$ cat config.mk
export PLATFORM = ihp-sg13g2
export DESIGN_NAME = fifo_frame_writer
export DESIGN_NICKNAME = d
export VERILOG_FILES = /design/src/rtl/fifo_frame_writer.sv
export SDC_FILE = /design/constraint.sdc
export NUM_CORES = 1
export LEC_CHECK = 0
export ABC_AREA = 0
export BUFFER_PORTS_ARGS = -buffer_cell sg13g2_buf_2
export CAP_MARGIN = 10
export CORE_MARGIN = 17
export CORE_UTILIZATION = 57
export DETAILED_ROUTE_END_ITERATION = 8
export GPL_ROUTABILITY_DRIVEN = 1
export GPL_TIMING_DRIVEN = 0
export PLACE_DENSITY = 0.82
export SYNTH_ARGS = -nofsm -noshare
export SYNTH_HDL_FRONTEND = slang
export SYNTH_SLANG_ARGS = --single-unit
$ cat constraint.sdc
create_clock -name wclk -period 1.6 [get_ports wclk]
set_clock_uncertainty 0.2 [all_clocks]
set_input_delay 0.32 -clock wclk [delete_from_list [all_inputs] [get_ports wclk]]
set_output_delay 0.32 -clock wclk [all_outputs]
set_load 0.005 [all_outputs]
$ cat src/rtl/fifo_frame_writer.sv
// Frames a payload as preamble, sync, length, payload and XOR checksum
// into a write-side FIFO, one byte per wclk edge with winc high.
//
// Ports:
//   wclk, resetn          clock, async active-low reset
//   start, len            frame request and payload length (IDLE only)
//   abort                 synchronous frame abandon
//   s_valid, s_data       upstream payload byte
//   s_ready               payload byte taken on this edge
//   wfull                 FIFO full flag
//   winc, wdata           FIFO write strobe and data
//   busy, done, frames    status, completion pulse, frame counter
module fifo_frame_writer #(
   parameter logic [7:0] PREAMBLE = 8'h55,
   parameter int         PRE_LEN  = 2,
   parameter logic [7:0] SYNC     = 8'hD5
) (
   input  logic        wclk,
   input  logic        resetn,
   input  logic        start,
   input  logic [7:0]  len,
   input  logic        abort,
   input  logic        s_valid,
   input  logic [7:0]  s_data,
   output logic        s_ready,
   input  logic        wfull,
   output logic        winc,
   output logic [7:0]  wdata,
   output logic        busy,
   output logic        done,
   output logic [15:0] frames
);

   typedef enum logic [2:0] {
      S_IDLE,
      S_PRE,
      S_SYNC,
      S_LEN,
      S_PAY,
      S_CHK,
      S_DONE
   } state_t;

   localparam logic [3:0] PRE_LAST = 4'(PRE_LEN - 1);

   state_t      state_q, state_d;
   logic [3:0]  pre_q, pre_d;
   logic [7:0]  len_q, len_d;
   logic [7:0]  rem_q, rem_d;
   logic [7:0]  chk_q, chk_d;
   logic [15:0] frames_q;
   logic        wr_ok;

   assign wr_ok = ~wfull;

   always_ff @(posedge wclk or negedge resetn) begin
      if (!resetn) begin
         state_q <= S_IDLE;
         pre_q   <= '0;
         len_q   <= '0;
         rem_q   <= '0;
         chk_q   <= '0;
      end else begin
         state_q <= state_d;
         pre_q   <= pre_d;
         len_q   <= len_d;
         rem_q   <= rem_d;
         chk_q   <= chk_d;
      end
   end

   // Counter only written on the DONE edge so it holds otherwise.
   always_ff @(posedge wclk or negedge resetn) begin
      if (!resetn)
         frames_q <= '0;
      else if (state_q == S_DONE && !abort)
         frames_q <= frames_q + 16'd1;
   end

   always_comb begin
      state_d = state_q;
      pre_d   = pre_q;
      len_d   = len_q;
      rem_d   = rem_q;
      chk_d   = chk_q;
      winc    = 1'b0;
      wdata   = 8'h00;
      s_ready = 1'b0;

      unique case (state_q)
         S_IDLE: begin
            if (start) begin
               state_d = S_PRE;
               pre_d   = '0;
               len_d   = len;
               rem_d   = len;
               // Checksum seeds with the length byte.
               chk_d   = len;
            end
         end
         S_PRE: begin
            winc  = wr_ok;
            wdata = PREAMBLE;
            if (wr_ok) begin
               if (pre_q == PRE_LAST) begin
                  state_d = S_SYNC;
                  pre_d   = '0;
               end else begin
                  pre_d = pre_q + 4'd1;
               end
            end
         end
         S_SYNC: begin
            winc  = wr_ok;
            wdata = SYNC;
            if (wr_ok)
               state_d = S_LEN;
         end
         S_LEN: begin
            winc  = wr_ok;
            wdata = len_q;
            if (wr_ok)
               state_d = (len_q == 8'd0) ? S_CHK : S_PAY;
         end
         S_PAY: begin
            s_ready = wr_ok;
            winc    = s_valid & wr_ok;
            wdata   = s_data;
            if (s_valid && wr_ok) begin
               chk_d = chk_q ^ s_data;
               rem_d = rem_q - 8'd1;
               if (rem_q == 8'd1)
                  state_d = S_CHK;
            end
         end
         S_CHK: begin
            winc  = wr_ok;
            wdata = chk_q;
            if (wr_ok)
               state_d = S_DONE;
         end
         S_DONE: begin
            state_d = S_IDLE;
            chk_d   = '0;
         end
         default: state_d = S_IDLE;
      endcase

      // Abort wins over any same-edge transfer; the write itself
      // still lands in the FIFO since winc is left untouched.
      if (abort) begin
         state_d = S_IDLE;
         pre_d   = '0;
         len_d   = '0;
         rem_d   = '0;
         chk_d   = '0;
      end
   end

   assign busy   = (state_q != S_IDLE);
   assign done   = (state_q == S_DONE);
   assign frames = frames_q;

endmodule

==> impl_results.md, run 1 <==
- Via count: 2833
- Result of the run: finished, violations left
- CP Data Arrival Time: 1090 ps
- Slew at the pin closest to its max-slew limit: 319 ps
- Failing checks: negative setup slack
- Clock Root Buffer: sg13g2_buf_4
- Highest attainable clock frequency: 622 MHz
- Area share of the largest cell type after synthesis: 0.468
- Via count of the first global-routing pass: 2736
- Leading post-synthesis cells by cell area: sg13g2_dfrbpq_1 47%, sg13g2_o21ai_1 10%, sg13g2_nand2_1 4.9%, sg13g2_nor2b_1 3.7%, sg13g2_xnor2_1 3.5%
- Count of placed standard cells in the final layout, fillers left out: 426
- Via-per-instance ratio: 6.65
- Vertical die dimension: 127 microns
- Post-synthesis compound-gate area fraction: 0.184
- Relative slew margins: 0.873
- Initial DRC Count: 249
- GRT overflow: 0
- Max H-tree Level: 3
- Synthesis-stage register bit count: 47
- Synth area leader: sg13g2_dfrbpq_1
- Total of hold buffers inserted after clock tree synthesis: 0
- Largest family of logic cells by synthesized area: simple AND/OR/NAND/NOR gates
- Setup Slack @ Placement: -234 ps
- Clock tree from TritonCTS: built
- Type of the most critical hold path: reg -> reg
- DR WL Metal3: 4.82 mm
- Max-cap check violation count: 0
- Highest-count cells in the layout ignoring fill and taps: 56 x sg13g2_o21ai_1, 55 x sg13g2_buf_2, 45 x sg13g2_dfrbpq_1
- Net count of the finished layout: 449
- Number of top-level pins: 50
- Taps Inserted: 0
- Setup crit start kind: flop
- Number of max-fanout violations in the final report: 0
- Most common cell after layout, fill and taps aside: sg13g2_o21ai_1
- Total instance count after detailed placement: 395
- Pin count of the biggest net entering global routing: 9
- DIE WIDTH: 127 microns
- Global Route Usage Sum: 0.0989
- Final-report hold violation count: 0
- Detail-routed net length per standard cell: 27.1 microns
- Weighted congestion at the end of routability-driven global placement: 0.516
- Std cell rows: 24
- Inserted Clock Buffers: 9
- Setup repair after global routing missed its margin: true
- Routed Wire Length: 11.5 mm
- Syn-to-layout area delta: 25.8%
- Start of the worst register-to-register path: state_q[0]
- Simple-gate portion of the synthesized area: 0.255
- Cell depth of the worst hold path: 1
- Cell Pwr Density: 407 mW/mm^2
- DR pass1 iterations: 4
- Placed instance area: 0.00552 sq mm
- Area of the die: 0.0161 sq mm
- Required @ worst endpoint: 1080 ps
- Worst-path fanout max: 7
- Slack of the worst reg-to-reg path: 70 ps
- Mean instance size in the synthesized netlist: 15.1 sq um
- Critical path capture point type: output port
- Worst Setup Path Type: reg -> out
- Number of buffers inserted by port buffering: 49
- Launch point of the worst hold path: frames[15]
- Count of yosys warnings during synthesis: 1
- Net count after synthesis: 347
- Fraction of the cycle the final worst path needs: 1.01
- Minimum period implied by the final worst setup slack: 1610 ps
- Hold slack final: 79.1 ps
- Final slew viol count: 0
- Distinct cell type count after synthesis: 31
- Fraction of final layout cells sized beyond drive strength 1: 0.221
- Starting utilization of the core area: 0.589
- Minimum setup slack in the final design: -8.36 ps
- Post-synthesis share of cell area spent on xor and xnor gates: 0.0472
- Share of the yosys chip area belonging to registers: 0.468
- Max clock buf depth: 2
- Proportion of synthesized area in mux cells: 0.00738
- WL Metal4: 930 microns
- Worst-case hold path end point: frames[15]
- Source-to-sink clock delay at the later pin of the worst-skew pair: 230 ps
- Placeable Area: 0.00836 sq mm
- WL Metal2: 5.74 mm
- Setup violators final: 3
- Number of routed nets with antenna violations: 0
- CTS sink cnt: 47
- Wire length of the first global-routing pass: 17.6 mm
- Most common flop cell mapped by yosys: sg13g2_dfrbpq_1
- Post-route DRC violation count: 0
- Peak supply drop: 4.14 mV
- Final non-filler cell area: 0.00619 sq mm
- Length in cells of the worst reg-to-reg path: 7
- Antenna fix cells: 0
- Worst r2r dst: frames[15]
- Clock slew at reported path FFs: 50 ps
- Post-detail-place hpwl: 8.23 mm
- Cell area after synthesis: 0.00492 sq mm
- Antenna violations before repair: 0
- Total leakage power: 180 nW
- Post-Syn Instances: 325
[per-stage QoR]
stage / power (mW) / util / TNS, ps
after CTS: 2.50 / 0.724 / -53.3
final: 2.52 / 0.741 / -18.0
after detailed placement: 2.00 / 0.660 / -5140
after global placement: 1.98 / 0.642 / -443
after floorplan: 1.88 / - / 0
after global routing: 2.61 / 0.741 / -733
[critical path, cell delays in order, from the launching register on]
cell and delay (ps):
sg13g2_dfrbpq_2 200, sg13g2_buf_8 80, sg13g2_buf_16 70, sg13g2_buf_16 70
sg13g2_buf_16 70, sg13g2_nand2b_1 40, sg13g2_o21ai_1 60, sg13g2_a221oi_1 150
sg13g2_buf_2 110
[synth_stat cells (11+ instances only)]
cell	count
sg13g2_o21ai_1	56
sg13g2_dfrbpq_1	47
sg13g2_nand2_1	33
sg13g2_nor2b_1	20
sg13g2_a21oi_1	18
sg13g2_nand3_1	17
sg13g2_nor2_1	15
sg13g2_inv_1	13
sg13g2_nand2b_1	13
sg13g2_buf_1	12
sg13g2_xnor2_1	12
sg13g2_a22oi_1	11
[sequential cells by signal (all words and copies together) (netlist names)]
signal / flops
pre_q: 4
rem_q: 8
frames: 16
len_q: 8
state_q: 3
chk_q: 8
[timing repair]
action,in CTS,in global routing
endpoints found under the hold margin,0,0
setup endpoints to repair,34,26
gates resized for setup,49,8
pin swaps,6,7
setup buffers,11,12
[cell type report]
type / count / area [sq um]
Timing Repair Buffer: 93 / 1020
Buffer: 12 / 192
Multi-Input combinational cell: 251 / 2460
Sequential cell: 47 / 2310
Inverter: 13 / 76.2
Clock inverter: 1 / 5.44
Clock buffer: 9 / 131
Fill cell: 379 / 2170
[where the power goes]
part	internal [mW]	switching, mW
clock	0.209	0.260
sequential	1.67	0.0362
combinational	0.158	0.191
[cell families (layout without fill, tap and decap cells)]
kind of cell	count (synthesis)	after routing
buf+inv	27	128
simple gates	140	140
xor+xnor	16	16
compound gates	93	93
flops	47	47
mux	2	2
[worst max path at each step]
stage / endpoint / from / slack, ps / cells after the start
CTS: wdata[4] / state_q[2] / -20 / 8
finish: wdata[0] / state_q[2] / -8 / 8
global placement: frames[15] / abort / -80 / 6
detailed placement: rem_q[7] / state_q[2] / -230 / 11
global route: wdata[0] / state_q[2] / -100 / 8
floorplan: frames[15] / abort / 130 / 5
[layer usage]
metal | vias up | track usage | share of wire
Metal1 | 1393 | - | -
Metal2 | 1288 | 0.253 | 0.50
Metal3 | 148 | 0.150 | 0.42
Metal4 | 4 | 0.00624 | 0.081
Metal5 | - | 0 | 0.0027
Power figures use the tool's default switching activity.
==> run 2, diff against run 1 <==
- CORE_MARGIN: 17 -> 30
==> run 2 against run 1 <==
  * The flow still finishes with violations (negative setup slack)
  * Utilization down 0.23 points
  * Routed wire length up 9.9%
  * Highest routed layer is now Metal4
  * Non-clock buffer count down 5
  * Fmax down 0.58%
  * Sequential cell count unchanged
  * Final area up 0.21%
  * Critical path depth down 1
  * Die area up 45%
  * Sequential share of layout area about the same
==> impl_results.md, run 2 (synthesis gave the netlist of run 1 again) <==
- Antenna violations before repair: 0 (unchanged)
- Final Power: 2.56 mW (+1.7%)
- Highest attainable clock frequency: 618 MHz (-0.58%)
- Setup crit start kind: flop
- DR pass1 iterations: 4 (unchanged)
- Post-layout utilization of the core: 0.738 (-0.00233)
- Net count of the finished layout: 444 (-1.1%)
- Clock slew at reported path FFs: 50 ps (about the same)
- Clock tree from TritonCTS: built
- Number of top-level pins: 50 (unchanged)
- Largest register FFs: 16 (unchanged)
- Critical path capture point type: output port
- Peak supply drop: 4.07 mV (-1.5%)
- Via count: 2879 (+1.6%)
- Initial DRC Count: 307 (+23%)
- Post-route DRC violation count: 0 (unchanged)
- Max clock buf depth: 2 (unchanged)
- Final slew viol count: 0 (unchanged)
- Fraction of final layout cells sized beyond drive strength 1: 0.235 (+0.0145)
- Wire length of the first global-routing pass: 18.7 mm (+6.2%)
- Inserted Clock Buffers: 9 (unchanged)
- Starting utilization of the core area: 0.585 (-0.00305)
- Minimum period implied by the final worst setup slack: 1620 ps (+9.42 ps)
- Slew at the pin closest to its max-slew limit: 310 ps (-9.40 ps)
- Detail-routed net length per standard cell: 30.1 microns (+11%)
- Setup violators final: 5 (+2)
- Std cell rows: 24 (unchanged)
- Weighted congestion at the end of routability-driven global placement: 0.517 (+0.27%)
- Via-per-instance ratio: 6.84 (+2.8%)
- Cell Pwr Density: 413 mW/mm^2 (+1.5%)
- Vertical die dimension: 153 microns (+20%)
- Total instance count after detailed placement: 395 (unchanged)
- Switching part of the total power: 0.200 (+0.00639)
- Taps Inserted: 0 (unchanged)
- Highest-count cells in the layout ignoring fill and taps: 56 x sg13g2_o21ai_1, 53 x sg13g2_buf_2, 44 x sg13g2_dfrbpq_1
- Max-cap check violation count: 0 (unchanged)
- Number of buffers inserted by port buffering: 49 (unchanged)
- Final-report hold violation count: 0 (unchanged)
- Worst Setup Path Type: reg -> out
- CTS sink cnt: 47 (unchanged)
- Source-to-sink clock delay at the later pin of the worst-skew pair: 240 ps (about the same)
- Int Power: 2.05 mW (+0.86%)
- Setup repair after global routing missed its margin: true
- Clock Root Buffer: sg13g2_buf_4
- Type of the most critical hold path: in -> reg
- Total leakage power: 187 nW (+3.8%)
- Result of the run: finished, violations left
- Combinational fraction of design power: 0.148 (+0.010)
- Syn-to-layout area delta: 26.1%
- DIE WIDTH: 153 microns (+20%)
- Setup TNS Final: -51.7 ps (-33.7 ps)
- Total of hold buffers inserted after clock tree synthesis: 0 (unchanged)
- Post-detail-place hpwl: 8.97 mm (+9.0%)
- Required @ worst endpoint: 1080 ps (about the same)
- Worst-path fanout max: 8 (+1)
- CP Data Arrival Time: 1100 ps (about the same)
- Via count of the first global-routing pass: 2769 (+1.2%)
- Setup Slack @ Placement: -246 ps (-11.9 ps)
- Max H-tree Level: 3 (unchanged)
- Net Sw Power: 0.512 mW (+5.0%)
- Antenna fix cells: 0 (unchanged)
- Area of the die: 0.0234 sq mm (+45%)
- Global Route Usage Sum: 0.0698 (-0.0291)
- Clk pwr share: 0.187 (about the same)
- Count of placed standard cells in the final layout, fillers left out: 421 (-1.2%)
- Fraction of the cycle the final worst path needs: 1.01 (+0.00589)
- Placeable Area: 0.00840 sq mm (+0.52%)
- Number of routed nets with antenna violations: 0 (unchanged)
- Routed Wire Length: 12.7 mm (+9.9%)
- Relative slew margins: 0.876 (+0.00375)
- Failing checks: negative setup slack
- Sequential group share of total power: 0.665 (-0.010)
- GRT overflow: 0 (unchanged)
- Pin count of the biggest net entering global routing: 9 (unchanged)
- Minimum setup slack in the final design: -17.8 ps (-9.42 ps)
- Most common cell after layout, fill and taps aside: sg13g2_o21ai_1
- Number of max-fanout violations in the final report: 0 (unchanged)
-- run 2: final timing paths --
path                             from         end  slack [ps]  cells past startpoint
max                        state_q[0]    wdata[4]         -20                      7
max reg2reg                state_q[0]  frames[15]          60                      7
min                            len[3]    len_q[3]          80                      3
min reg2reg                frames[15]  frames[15]          80                      1
max in group asynchronous      resetn   frames[5]         300                      4
min in group asynchronous      resetn    rem_q[4]         250                      2
-- run 2: per-stage QoR --
stage	hold WS [ps]	instance area [sq um]
after detailed placement	73.1	5520
after floorplan	68.1	4920
after global placement	68.9	5370
after CTS	65.7	6030
after global routing	60.6	6210
final	80.4	6210
-- run 2: power by group through the flow --
stage	clock (mW)	sequential, mW	combinational, mW
after floorplan	0	1.71	0.167
after global placement	0	1.72	0.268
after detailed placement	0	1.72	0.287
after CTS	0.479	1.70	0.327
after global routing	0.521	1.71	0.406
final	0.479	1.70	0.379
-- run 2: metal layers --
metal	wire [microns]	global-route usage
Metal2	6410	0.182
Metal3	5430	0.104
Metal4	827	0.00249
Metal5	0	0
-- run 2: timing repair --
action                     in CTS  in global routing
pin swaps                       8                  9
gates resized for setup        52                 13
setup buffers                   9                 11
setup endpoints to repair      34                 29
cloned                          0                  0
-- run 2: cell type report --
type	count	area [sq um]
clock buffer	9	131
buffer	11	221
fill	365	2200
multi-input combinational	251	2470
inverter	13	81.6
clock inverter	1	5.44
timing repair buffer	89	987
sequential	47	2310
-- run 2: critical path, stage by stage (launching register included) --
cell	delay [ps]
sg13g2_dfrbpq_2	210
sg13g2_buf_8	80
sg13g2_buf_16	70
sg13g2_buf_16	70
sg13g2_buf_16	70
sg13g2_buf_1	70
sg13g2_a221oi_1	160
sg13g2_buf_2	120
